## config.mk

```make
export PLATFORM = ihp-sg13g2
export DESIGN_NAME = mux_masters_arb_flat
export DESIGN_NICKNAME = d
export VERILOG_FILES = /design/src/rtl/mux_masters_arb_if.sv /design/src/rtl/mux_masters_arb.sv /design/src/flat_wrapper.sv
export SDC_FILE = /design/constraint.sdc
export NUM_CORES = 1
export LEC_CHECK = 0
export BUFFER_PORTS_ARGS = -buffer_cell sg13g2_buf_1
export CAP_MARGIN = 0
export CORE_ASPECT_RATIO = 0.5
export CORE_MARGIN = 25
export CORE_UTILIZATION = 40
export CTS_BUF_LIST = sg13g2_buf_4
export DETAILED_ROUTE_END_ITERATION = 8
export PLACE_DENSITY = 0.85
export RECOVER_POWER = 25
export SLEW_MARGIN = 10
export SYNTH_ARGS = -nofsm -noshare
export SYNTH_HDL_FRONTEND = slang
export SYNTH_SLANG_ARGS = --single-unit
```

## constraint.sdc

```tcl
create_clock -name clk -period 1.85 [get_ports clk]
set_input_delay 0 -clock clk [delete_from_list [all_inputs] [get_ports clk]]
set_output_delay 0 -clock clk [all_outputs]
set_load 0.05 [all_outputs]
```

## src/rtl/mux_masters_arb_if.sv

```systemverilog
// Bus bundle between N requesting masters, the arbitrating mux and the shared slave.
// The "slave" modport is the mux's view: it serves the masters and drives the slave port.
interface mux_masters_arb_if #(
    parameter int MASTERS_NUMBER = 4,
    parameter int N              = 32
);
    logic [MASTERS_NUMBER-1:0]   master_req;
    logic [MASTERS_NUMBER*N-1:0] master_addr;
    logic [MASTERS_NUMBER-1:0]   master_cmd;
    logic [MASTERS_NUMBER*N-1:0] master_wdata;
    logic [MASTERS_NUMBER-1:0]   master_ack;
    logic [MASTERS_NUMBER*N-1:0] master_rdata;
    logic [MASTERS_NUMBER-1:0]   master_err;
    logic                        slave_req;
    logic [N-1:0]                slave_addr;
    logic                        slave_cmd;
    logic [N-1:0]                slave_wdata;
    logic                        slave_ack;
    logic [N-1:0]                slave_rdata;

    modport slave (
        input  master_req, master_addr, master_cmd, master_wdata, slave_ack, slave_rdata,
        output master_ack, master_rdata, master_err, slave_req, slave_addr, slave_cmd, slave_wdata
    );

    modport master (
        output master_req, master_addr, master_cmd, master_wdata, slave_ack, slave_rdata,
        input  master_ack, master_rdata, master_err, slave_req, slave_addr, slave_cmd, slave_wdata
    );
endinterface

```

## src/rtl/mux_masters_arb.sv

```systemverilog
// N-master to 1-slave bus mux with internal round-robin / fixed-priority arbitration.
// The grant is held from the arbitration edge until slave ack, timeout or request drop.
module mux_masters_arb #(
    parameter int MASTERS_NUMBER = 4,
    parameter int N              = 32,
    parameter int ARB_MODE       = 0,
    parameter int TIMEOUT        = 16
) (
    input  logic                      clk,
    input  logic                      rst,
    mux_masters_arb_if.slave          bus,
    output logic [MASTERS_NUMBER-1:0] grant,
    output logic                      busy
);
    localparam int PTR_W = (MASTERS_NUMBER > 1) ? $clog2(MASTERS_NUMBER) : 1;
    localparam int CNT_W = (TIMEOUT > 0) ? $clog2(TIMEOUT + 1) : 1;
    localparam logic [CNT_W-1:0] CNT_LAST = (TIMEOUT > 0) ? CNT_W'(TIMEOUT - 1) : '0;

    typedef enum logic {IDLE, BUSY} state_t;

    state_t                    state_q, state_d;
    logic [MASTERS_NUMBER-1:0] grant_q, grant_d;
    logic [PTR_W-1:0]          ptr_q, ptr_d;
    logic [CNT_W-1:0]          cnt_q, cnt_d;

    logic [PTR_W-1:0] g_idx, g_next, win_idx;
    logic             win_vld, req_g, timeout_hit, done;

    function automatic logic [PTR_W-1:0] cand_idx(input logic [PTR_W-1:0] ptr, input int k);
        int s;
        s = (ARB_MODE == 0) ? int'(ptr) + k : k;
        if (s >= MASTERS_NUMBER) s -= MASTERS_NUMBER;
        return PTR_W'(s);
    endfunction

    // Scan from the farthest candidate down so the nearest requester is written last.
    always_comb begin
        win_vld = 1'b0;
        win_idx = '0;
        for (int k = MASTERS_NUMBER - 1; k >= 0; k--) begin
            if (bus.master_req[cand_idx(ptr_q, k)]) begin
                win_vld = 1'b1;
                win_idx = cand_idx(ptr_q, k);
            end
        end
    end

    always_comb begin
        g_idx = '0;
        for (int i = 0; i < MASTERS_NUMBER; i++) begin
            if (grant_q[i]) g_idx = PTR_W'(i);
        end
    end

    assign g_next = (g_idx == PTR_W'(MASTERS_NUMBER - 1)) ? '0 : g_idx + PTR_W'(1);
    assign req_g  = bus.master_req[g_idx];

    // A dropped request ends the transaction silently, so it pre-empts the timeout.
    assign timeout_hit = (TIMEOUT > 0) && (state_q == BUSY) && req_g &&
                         !bus.slave_ack && (cnt_q == CNT_LAST);
    assign done        = bus.slave_ack || timeout_hit || !req_g;

    always_comb begin
        state_d = state_q;
        grant_d = grant_q;
        ptr_d   = ptr_q;
        cnt_d   = cnt_q;
        case (state_q)
            IDLE: begin
                if (win_vld) begin
                    state_d = BUSY;
                    grant_d = MASTERS_NUMBER'(1) << win_idx;
                    cnt_d   = '0;
                end
            end
            BUSY: begin
                if (done) begin
                    state_d = IDLE;
                    grant_d = '0;
                    ptr_d   = g_next;
                    cnt_d   = '0;
                end else begin
                    cnt_d = cnt_q + CNT_W'(1);
                end
            end
            default: state_d = IDLE;
        endcase
    end

    always_ff @(posedge clk or negedge rst) begin
        if (!rst) begin
            state_q <= IDLE;
            grant_q <= '0;
            ptr_q   <= '0;
            cnt_q   <= '0;
        end else begin
            state_q <= state_d;
            grant_q <= grant_d;
            ptr_q   <= ptr_d;
            cnt_q   <= cnt_d;
        end
    end

    always_comb begin
        bus.slave_req    = 1'b0;
        bus.slave_addr   = '0;
        bus.slave_cmd    = 1'b0;
        bus.slave_wdata  = '0;
        bus.master_ack   = '0;
        bus.master_rdata = '0;
        bus.master_err   = '0;
        if (state_q == BUSY) begin
            bus.slave_req                    = req_g && !timeout_hit;
            bus.slave_addr                   = bus.master_addr[g_idx*N +: N];
            bus.slave_cmd                    = bus.master_cmd[g_idx];
            bus.slave_wdata                  = bus.master_wdata[g_idx*N +: N];
            bus.master_ack[g_idx]            = bus.slave_ack || timeout_hit;
            bus.master_err[g_idx]            = timeout_hit;
            bus.master_rdata[g_idx*N +: N]   = timeout_hit ? '0 : bus.slave_rdata;
        end
    end

    assign grant = grant_q;
    assign busy  = (state_q == BUSY);
endmodule
```

## src/flat_wrapper.sv

```systemverilog
// flat-port wrapper written by rule: the top's interface ports become plain ports
module mux_masters_arb_flat 
#(
    parameter int MASTERS_NUMBER = 4,
    parameter int N              = 32,
    parameter int ARB_MODE       = 0,
    parameter int TIMEOUT        = 16
)
  (clk, rst, grant, busy, bus_master_req, bus_master_addr, bus_master_cmd, bus_master_wdata, bus_slave_ack, bus_slave_rdata, bus_master_ack, bus_master_rdata, bus_master_err, bus_slave_req, bus_slave_addr, bus_slave_cmd, bus_slave_wdata);
  mux_masters_arb_if #(.MASTERS_NUMBER(MASTERS_NUMBER), .N(N)) bus_i ();
  input  logic clk;
  input  logic rst;
  output logic [MASTERS_NUMBER-1:0] grant;
  output logic busy;
  input wire logic [$bits(bus_i.master_req)-1:0] bus_master_req;
  input wire logic [$bits(bus_i.master_addr)-1:0] bus_master_addr;
  input wire logic [$bits(bus_i.master_cmd)-1:0] bus_master_cmd;
  input wire logic [$bits(bus_i.master_wdata)-1:0] bus_master_wdata;
  input wire logic [$bits(bus_i.slave_ack)-1:0] bus_slave_ack;
  input wire logic [$bits(bus_i.slave_rdata)-1:0] bus_slave_rdata;
  output wire logic [$bits(bus_i.master_ack)-1:0] bus_master_ack;
  output wire logic [$bits(bus_i.master_rdata)-1:0] bus_master_rdata;
  output wire logic [$bits(bus_i.master_err)-1:0] bus_master_err;
  output wire logic [$bits(bus_i.slave_req)-1:0] bus_slave_req;
  output wire logic [$bits(bus_i.slave_addr)-1:0] bus_slave_addr;
  output wire logic [$bits(bus_i.slave_cmd)-1:0] bus_slave_cmd;
  output wire logic [$bits(bus_i.slave_wdata)-1:0] bus_slave_wdata;
  assign bus_i.master_req = bus_master_req;
  assign bus_i.master_addr = bus_master_addr;
  assign bus_i.master_cmd = bus_master_cmd;
  assign bus_i.master_wdata = bus_master_wdata;
  assign bus_i.slave_ack = bus_slave_ack;
  assign bus_i.slave_rdata = bus_slave_rdata;
  assign bus_master_ack = bus_i.master_ack;
  assign bus_master_rdata = bus_i.master_rdata;
  assign bus_master_err = bus_i.master_err;
  assign bus_slave_req = bus_i.slave_req;
  assign bus_slave_addr = bus_i.slave_addr;
  assign bus_slave_cmd = bus_i.slave_cmd;
  assign bus_slave_wdata = bus_i.slave_wdata;
  mux_masters_arb #(.MASTERS_NUMBER(MASTERS_NUMBER), .N(N), .ARB_MODE(ARB_MODE), .TIMEOUT(TIMEOUT)) u_core (.clk(clk), .rst(rst), .bus(bus_i), .grant(grant), .busy(busy));
endmodule
```

==> results.md, run 1 <==
- Overall Global Routing Usage: 0.143
- Top area cells in the synthesized netlist: a21oi_1 (17%), mux2_1 (17%), and2_1 (16%)
- Synth top area share: 0.168
- Clk Latency, worst-skew pair: ~0.17 ns
- Die H: roughly 150 µm
- Compound-Gate Fraction of Synth Area: 0.178
- Post-Place Worst Slack: 0.283 ns
- Worst Hold Class: in2async
- Total number of vias: between 7k and 8k
- Post-synthesis simple-gate area fraction: 0.421
- CP Max Fanout: 8
- Worst-path clk slew: ~0.040 ns
- Final HPWL DP: between 30 and 40 mm
- Status: completed
- Worst Skew: 0.00137 ns
- Die area: about 36,000 µm²
- First-pass GRT wire length: about 56 mm
- #FFs+latches synth: 12
- Power per Cell Area: approximately 600 nW/µm²
- Final WL: 42.3 mm
- Sequential area share after synthesis: 0.0788
- Initial Util: 0.410
- Slew at the pin closest to its max-slew limit: between 0.2 and 0.3 ns
- Req. time, crit path: 1.85 ns
- Slew HR: 0.891
- FP Rows: 25
- Slew Limit Fails: 0
- Max Buffers Root-to-Sink: 2
- Max-capacitance violation count: 0
- Top FF cell, synth: dfrbpq_1
- Number of DRC markers in iteration 0: a little under 800
- N_diodes: 0
- Hold buffers post-CTS: 0
- Mux cell area share after synthesis: 0.168
- Post-Synthesis Cells: slightly below 700
- IO Port Bufs: between 500 and 600
- CTS tree: done
- TAP cells: 0
- H-tree lvl count: 1
- Final #Nets: between 1.5k and 2k
- Final min period: roughly 1.8 ns
- CP Capture Type: primary output
- Largest family of logic cells by synthesized area: simple AND/OR/NAND/NOR gates
- CTS buffer count: 3
- LEAKAGE: 0.470 µW
- Via density: between 5 and 6
- Cell area after synthesis: 7460 µm²
- Setup Buffers After CTS: 0
- Die Width: between 200 and 250 µm
- Routed WL per cell: 34.7 µm
- Antenna-violating nets left: 0
- Multi-input gate area in the final layout: around 5800 µm²
- Setup CP Type: reg2out
- Hold Vio Cnt, Final: 0
- Highest Clock Rate: 0.557 GHz
- # DRC: 0
- GR Overflow Total: 0
- Core footprint: 18,200 µm²
- First-pass DRT Iterations: 4
- Most frequent cells in the layout: buf_1 (467), a21oi_1 (138), nand2_1 (133), and2_1 (132), buf_8 (123)
- Placed cells: roughly 1.2k
- Syn_nets: between 900 and 1k
- Area added between synthesis and finish: 71.7%
- Layout cell share with drive strength beyond 1: 0.115
- FF/Latch Area: 588 µm²
- CTS sink cnt: 12
- Final WS setup: 0.0561 ns
- XOR/XNOR Fraction of Synth Area: 0.00779
- I/O pin count: 506
- Initial antenna violation count: 0
- Synth Area per Inst: ~11 µm²
- Routability cong.: roughly 0.64
- Worst path arrival time: approximately 1.8 ns
- YS warnings: 1
- Max-fanout violation count: 0
- Clk root buf: buf_4
- Vias in the first global route: around 6.6k
- Filler Cells Inserted: just under 900
- Final period util: 0.970
- Commonest non-fill, non-tap cell in the layout: buf_1
- Worst setup SP type: register
- Layout Cells excl Fill: between 1k and 1.5k
- Largest net degree at the start of global routing: 9
- Worst vdd ir: 14.6 mV
- Count of cell types in the netlist: 27
- Synth area leader: a21oi_1
- Final setup viols: 0
Yosys cell counts (2+ instances only):
| library cell | instances |
|---|---|
| xor2_1 | 2 |
| nor4_1 | 8 |
| mux2_1 | 69 |
| inv_1 | 8 |
| nor2b_2 | 5 |
| nand2b_1 | 6 |
| xnor2_1 | 2 |
| or2_1 | 2 |
| a21o_1 | 4 |
| and2_1 | 132 |
| nor2b_1 | 3 |
| a21oi_1 | 138 |
| nor3_1 | 5 |
| buf_1 | 40 |
| dfrbpq_1 | 12 |
| buf_2 | 8 |
| nand3_1 | 6 |
| nor2_1 | 79 |
| nand2_1 | 133 |
| buf_16 | 12 |
| buf_8 | 6 |
final timing paths:
| kind | startpoint | endpoint | slack (ns) | cells after the start |
|---|---|---|---|---|
| setup / recovery | u_core.grant[2]$_DFFE_PN0P_ | bus_master_rdata[103] | 0.06 | 9 |
| hold / removal | rst | u_core.cnt_q[4]$_DFFE_PN0P_ | 0.08 | 1 |
| setup reg to reg | u_core.grant[2]$_DFFE_PN0P_ | u_core.grant[0]$_DFFE_PN0P_ | 0.60 | 6 |
| hold reg to reg | u_core.grant[0]$_DFFE_PN0P_ | u_core.grant[0]$_DFFE_PN0P_ | 0.33 | 1 |
| max in group asynchronous | rst | u_core.ptr_q[1]$_DFFE_PN0P_ | 1.46 | 2 |
| min in group clk | bus_master_req[3] | u_core.grant[2]$_DFFE_PN0P_ | 0.21 | 4 |
routing by layer:
layer   vias up  global-route usage  routed length, µm
Metal4       12             0.00649               3100
Metal3      499               0.190              15700
Metal2     3327               0.401              23400
Metal1     3326                   -                  -
Metal5        -                   0                 36
cells by family after synthesis:
logic type / after synthesis
flops: 12
simple gates: 383
mux: 69
compound gates: 144
xor+xnor: 4
buf+inv: 74
stage by stage:
step / power, µW / hold slack [ns] / setup TNS [ns] / utilization / instance area, µm²
after detailed placement: 7680 / 0.259 / 0 / 0.721 / 13100
final: 7730 / 0.0831 / 0 / 0.704 / 12800
after global routing: 8110 / 0.0957 / -0.00801 / 0.704 / 12800
after floorplan: 5340 / 0.0970 / 0 / - / 7460
after global placement: 7490 / 0.252 / 0 / 0.721 / 13100
after CTS: 7810 / 0.0904 / 0 / 0.723 / 13200
flip-flops by register name, summed over array words and instances (netlist names):
name,count
u_core.cnt_q,5
u_core.grant,4
u_core.ptr_q,2
u_core.busy,1
critical path, cell delays in order, from the launching register on:
cell      delay, ns
dfrbpq_1       0.26
buf_1          0.14
nor2_2         0.08
nor2b_2        0.16
or4_2          0.14
nor2b_2        0.19
buf_1          0.19
buf_2          0.17
and2_1         0.17
buf_8          0.12
cell type report:
cell class	count	area share
clock buffers	3	0.00340
inverters	8	0.00340
multi-input cells	600	0.451
flip-flops and latches	12	0.0459
repair buffers	596	0.496
where the power goes:
group,total [µW],internal (µW),switching (µW)
combinational,7110,2540,4560
clock,115,59.7,55.5
sequential,507,444,63.5
total,7730,3050,4680
repair_timing:
item                                   in CTS  in global routing
setup endpoints to repair                   0                 10
resized for setup                           0                  3
endpoints found under the hold margin       0                  0
(Power assumes the default switching activity.)
==> inputs of run 2 (changes only) <==
- CELL_PAD_IN_SITES_DETAIL_PLACEMENT: unset -> 0
- CELL_PAD_IN_SITES_GLOBAL_PLACEMENT: unset -> 1
- CORE_UTILIZATION: 40 -> 27
- PLACE_DENSITY: 0.85 -> 0.91
==> run 2 against run 1 <==
Against the previous run:
- register-to-register slack better by 0.04 ns
- clock power barely moved
- maximum frequency rose by 5.9%
- total power increased by 0.70%
- first-iteration DRC count decreased by 37%
- via count shrank 8.9%
- cell count down 0.16%
- sequential share of layout area hardly changed
- sequential power hardly changed
- final area is 0.62% higher
- wire length is 5.0% lower
- utilization down 22 points
==> results.md, run 2 (synthesis gave the netlist of run 1 again) <==
- Status: completed
- H-tree lvl count: 1
- CTS sink cnt: 12
- Initial Util: 0.281
- Max-fanout violation count: 0
- FP Rows: 30
- Die H: roughly 170 µm
- Antenna-violating nets left: 0
- Core footprint: 26,600 µm²
- # DRC: 0
- Register-to-Register Path Depth: 5
- Filler Cells Inserted: between 1.5k and 2k
- Layout cell share with drive strength beyond 1: 0.122
- CTS buffer count: 3
- Clk root buf: buf_4
- Multi-input gate area in the final layout: between 5000 and 6000 µm²
- Power per Cell Area: just over 600 nW/µm²
- Total Neg Setup Slack: 0 ns
- R2R Setup Slk: approximately 0.64 ns
- Post-DP Area: 13,100 µm²
- Final #Nets: between 1.5k and 2k
- Worst setup SP type: register
- Worst vdd ir: approximately 8 mV
- Hold Vio Cnt, Final: 0
- Worst path arrival time: 1.69 ns
- CP Max Fanout: 8
- Worst Hold Class: in2async
- Final HPWL DP: 37.0 mm
- Largest net degree at the start of global routing: 9
- Final instance area: around 13,000 µm²
- GR Overflow Total: 0
- Routed length on Metal4: 1.58 mm
- Vias in the first global route: approximately 6.4k
- Number of DRC markers in iteration 0: slightly below 500
- Area added between synthesis and finish: 72.7%
- Final setup viols: 0
- Max-capacitance violation count: 0
- IO Port Bufs: around 510
- Most frequent cells in the layout: buf_1 (456), a21oi_1 (138), nand2_1 (133), and2_1 (132), buf_8 (129)
- Metal3 WL: approximately 14 mm
- Routability cong.: a little over 0.6
- RSZ-0062 raised after global routing: false
- Worst Skew: between 0.0003 and 0.0004 ns
- Max Buffers Root-to-Sink: 2
- N_diodes: 0
- Wire length on Metal2: roughly 25 mm
- Clk Latency, worst-skew pair: 0.17 ns
- Setup CP Type: reg2out
- Die area: between 40,000 and 50,000 µm²
- Commonest non-fill, non-tap cell in the layout: buf_1
- Total number of vias: 6,525
- Final period util: 0.916
- CTS tree: done
- Die Width: 285 µm
- Largest reg by FF count: u_core.cnt_q
- FF-to-FF Start: u_core.grant[3]$_DFFE_PN0P_
- Req. time, crit path: roughly 1.9 ns
- I/O pin count: between 500 and 600
- Routed WL per cell: roughly 33 µm
- FF/Latch Area: roughly 590 µm²
- TAP cells: 0
- Hold buffers post-CTS: 0
- Final min period: between 1.5 and 2 ns
- First-pass GRT wire length: roughly 55 mm
- Initial antenna violation count: 0
- Largest register FFs: 5
- Highest Clock Rate: a little under 0.6 GHz
- First-pass DRT Iterations: 5
- Slew Limit Fails: 0
- CP Capture Type: primary output
- R2R Path End: u_core.grant[1]$_DFFE_PN0P_
- Slew at the pin closest to its max-slew limit: 0.279 ns
- Slew HR: 0.889
- Final WL: between 40 and 50 mm
- Overall Global Routing Usage: 0.105
- Worst-path clk slew: roughly 0.050 ns
- Via density: between 5 and 6
- LEAKAGE: approximately 0.96 µW
-- run 2: changes by cell type in the layout (fill, tap and decap cells not counted) --
cell,before,now
buf_1,467,456
buf_8,123,129
buf_2,5,9
buf_4,4,3
nor2_1,79,80
nor2_2,1,0
-- run 2: how the worst max path moves through the flow --
stage                           startpoint                    to
2_1_floorplan  u_core.grant[1]$_DFFE_PN0P_     bus_master_err[0]
3_3_place_gp   u_core.grant[1]$_DFFE_PN0P_    bus_slave_addr[29]
3_5_place_dp   u_core.grant[1]$_DFFE_PN0P_    bus_slave_wdata[4]
4_1_cts        u_core.grant[1]$_DFFE_PN0P_    bus_slave_wdata[4]
5_1_grt        u_core.grant[3]$_DFFE_PN0P_    bus_slave_addr[30]
6_report       u_core.grant[2]$_DFFE_PN0P_  bus_master_rdata[55]
-- run 2: routing by layer --
layer | vias up | share of wire | track usage
Metal5 | - | 0.00020 | 0
Metal4 | 3 | 0.039 | 0.000987
Metal1 | 3313 | - | -
Metal3 | 242 | 0.34 | 0.129
Metal2 | 2967 | 0.62 | 0.308
-- run 2: worst max-delay path, stage by stage, from the launching register on --
cell,delay (ns)
dfrbpq_1,0.29
nand2b_2,0.08
o21ai_1,0.21
or4_2,0.17
nor2b_2,0.19
buf_2,0.17
buf_1,0.17
and2_1,0.15
buf_8,0.10
-- run 2: cell type report --
type                            count  share of cell area
Clock buffer                        3             0.00338
Multi-Input combinational cell    600               0.448
Inverter                            8             0.00338
Sequential cell                    12              0.0456
Timing Repair Buffer              594               0.499
-- run 2: where the power goes --
group,internal [µW],total [µW],switching (µW)
logic,2660,7160,4500
registers,443,505,61.6
clock network,59.7,116,56.0
total,3160,7780,4620
-- run 2: through the flow --
step	utilization	hold slack [ns]	std cells	setup WS, ns	power, µW
6_report	0.485	0.119	1217	0.156	7780
2_1_floorplan	-	0.0970	686	0.314	5340
5_1_grt	0.485	0.122	1217	0.0196	8220
4_1_cts	0.494	0.108	1217	0.0140	7940
3_3_place_gp	0.493	0.253	1214	0.310	7720
3_5_place_dp	0.493	0.257	1214	0.213	7800
-- run 2: timing repair --
item                       4_1_cts  5_1_grt
setup buffers                    0        0
resized for setup                0        4
setup endpoints to repair        0       11
==> inputs of run 3 (changes only) <==
- CORE_UTILIZATION: 27 -> 22
- PLACE_DENSITY: 0.91 -> 0.79
- clock period: 1.85 -> 1.4 ns (I/O delays scaled with it)
==> run 3 against run 2 <==
Against the previous run:
- worst setup slack lost 0.14 ns
- first-iteration DRC count rose by 12%
- cell count is 2.1% higher
- largest power group unchanged
- highest routed layer is now Metal4
==> results.md, run 3 (synthesis gave the netlist of run 1 again) <==
- Die H: 180 µm
- Layout cell share with drive strength beyond 1: 0.232
- Die Width: 310 µm
- Crit path from: u_core.cnt_q[0]$_DFFE_PN0P_
- Largest register FFs: 5
- Worst setup SP type: register
- FP Rows: 34
- H-tree lvl count: 1
- Vias in the first global route: around 6.6k
- I/O pin count: slightly above 500
- Routed WL per cell: around 35 µm
- Crit path to: bus_master_rdata[127]
- CP Capture Type: primary output
- Max-capacitance violation count: 0
- Via density: ~5.4
- Register-to-Register Path Depth: 7
- Slew HR: 0.894
- LEAKAGE: ~1.3 µW
- CTS tree: done
- Routability cong.: a little under 0.6
- GR Overflow Total: 0
- Final instance area: 14,500 µm²
- RSZ-0062 raised after global routing: true
- Slew at the pin closest to its max-slew limit: roughly 0.27 ns
- Worst Skew: slightly above 0.0005 ns
- Overall Global Routing Usage: 0.0947
- Clk Latency, worst-skew pair: 0.17 ns
- Core footprint: roughly 33,000 µm²
- TAP cells: 0
- CTS sink cnt: 12
- Antenna-violating nets left: 0
- Initial antenna violation count: 0
- R2R Setup Slk: around 0.21 ns
- Hold Vio Cnt, Final: 0
- FF-to-FF Start: u_core.grant[1]$_DFFE_PN0P_
- Power per Cell Area: 845 nW/µm²
- Initial Util: 0.223
- Largest net degree at the start of global routing: 9
- Max Buffers Root-to-Sink: 2
- N_diodes: 0
- Status: completed
- Setup CP Type: reg2out
- Worst Hold Class: in2async
- Final WL: 42.9 mm
- Worst-path clk slew: 0.04 ns
- CTS buffer count: 3
- First-pass DRT Iterations: 5
- Area added between synthesis and finish: 94.6%
- Slew Limit Fails: 0
- Largest reg by FF count: u_core.cnt_q
- Tot Pwr: 12,300 µW
- First-pass GRT wire length: between 50 and 60 mm
- Commonest non-fill, non-tap cell in the layout: buf_1
- Final #Nets: roughly 1.5k
- Total number of vias: about 6.7k
- Worst vdd ir: ~23 mV
- Final HPWL DP: about 39 mm
- Req. time, crit path: roughly 1.4 ns
- Most frequent cells in the layout: buf_1 (361), buf_8 (202), a21oi_1 (138), nand2_1 (133), and2_1 (128)
- CP Max Fanout: 7
- Highest Clock Rate: about 0.72 GHz
- Max-fanout violation count: 0
- Final setup viols: 0
- Post-DP Area: approximately 14,000 µm²
- Final period util: 0.988
- Clk root buf: buf_4
- R2R Path End: u_core.grant[2]$_DFFE_PN0P_
- Filler Cells Inserted: approximately 2.2k
- Worst path arrival time: roughly 1.4 ns
- # DRC: 0
- Final min period: approximately 1.4 ns
- Total Neg Setup Slack: 0 ns
- Number of DRC markers in iteration 0: 542
- Die area: 55,900 µm²
- IO Port Bufs: roughly 500
==> run 3: worst max-delay path, stage by stage, from the launching register on <==
cell and delay, ns:
dfrbpq_2 0.19, nand3_1 0.10, or2_1 0.13, or4_2 0.25
nor2b_2 0.11, buf_2 0.13, buf_1 0.11, and2_1 0.10
buf_8 0.09
==> run 3: power by group <==
group          switching (µW)  internal (µW)
clock network            72.1           78.9
registers                64.3            594
logic                    6310           5130
total                    6450           5810
==> run 3: per-stage QoR <==
| stage | hold slack, ns | setup WS [ns] | util | instances |
|---|---|---|---|---|
| 2_1_floorplan | 0.0970 | -0.136 | - | 686 |
| 3_3_place_gp | 0.249 | 0.0189 | 0.426 | 1228 |
| 3_5_place_dp | 0.255 | -0.0942 | 0.426 | 1228 |
| 4_1_cts | 0.0947 | 0.00144 | 0.433 | 1239 |
| 5_1_grt | 0.0915 | -0.0586 | 0.435 | 1243 |
| 6_report | 0.0888 | 0.0161 | 0.435 | 1243 |
==> run 3: metal layers <==
layer	wire, µm	vias up	GRT usage	part of all wire
Metal4	1620	0	0.000755	0.038
Metal2	27400	3084	0.284	0.64
Metal1	-	3374	-	-
Metal3	13900	214	0.113	0.32
Metal5	0	-	0	0
==> run 3: final cells by class <==
class	count	area (µm²)	share of cell area
clock buffer	3	43.5	0.00300
inverter	8	43.5	0.00300
multi-input combinational	600	5820	0.401
sequential	12	601	0.0414
timing repair buffer	620	8000	0.551
==> run 3: worst min path at each step <==
stage / slack [ns] / start / endpoint / depth (start not counted)
after global routing: 0.09 / rst / u_core.cnt_q[0]$_DFFE_PN0P_ / 1
after floorplan: 0.1 / rst / u_core.busy$_DFF_PN0_ / 0
after detailed placement: 0.25 / bus_slave_rdata[22] / bus_master_rdata[22] / 3
after global placement: 0.25 / bus_slave_rdata[17] / bus_master_rdata[49] / 3
after CTS: 0.09 / rst / u_core.cnt_q[0]$_DFFE_PN0P_ / 1
final: 0.09 / rst / u_core.cnt_q[0]$_DFFE_PN0P_ / 1
==> run 3: repair_timing <==
action	in CTS	in global routing
setup endpoints to repair	142	150
pin swaps	4	5
hold buffers	0	0
setup buffers	8	5
cloned	0	0
resized for setup	31	50
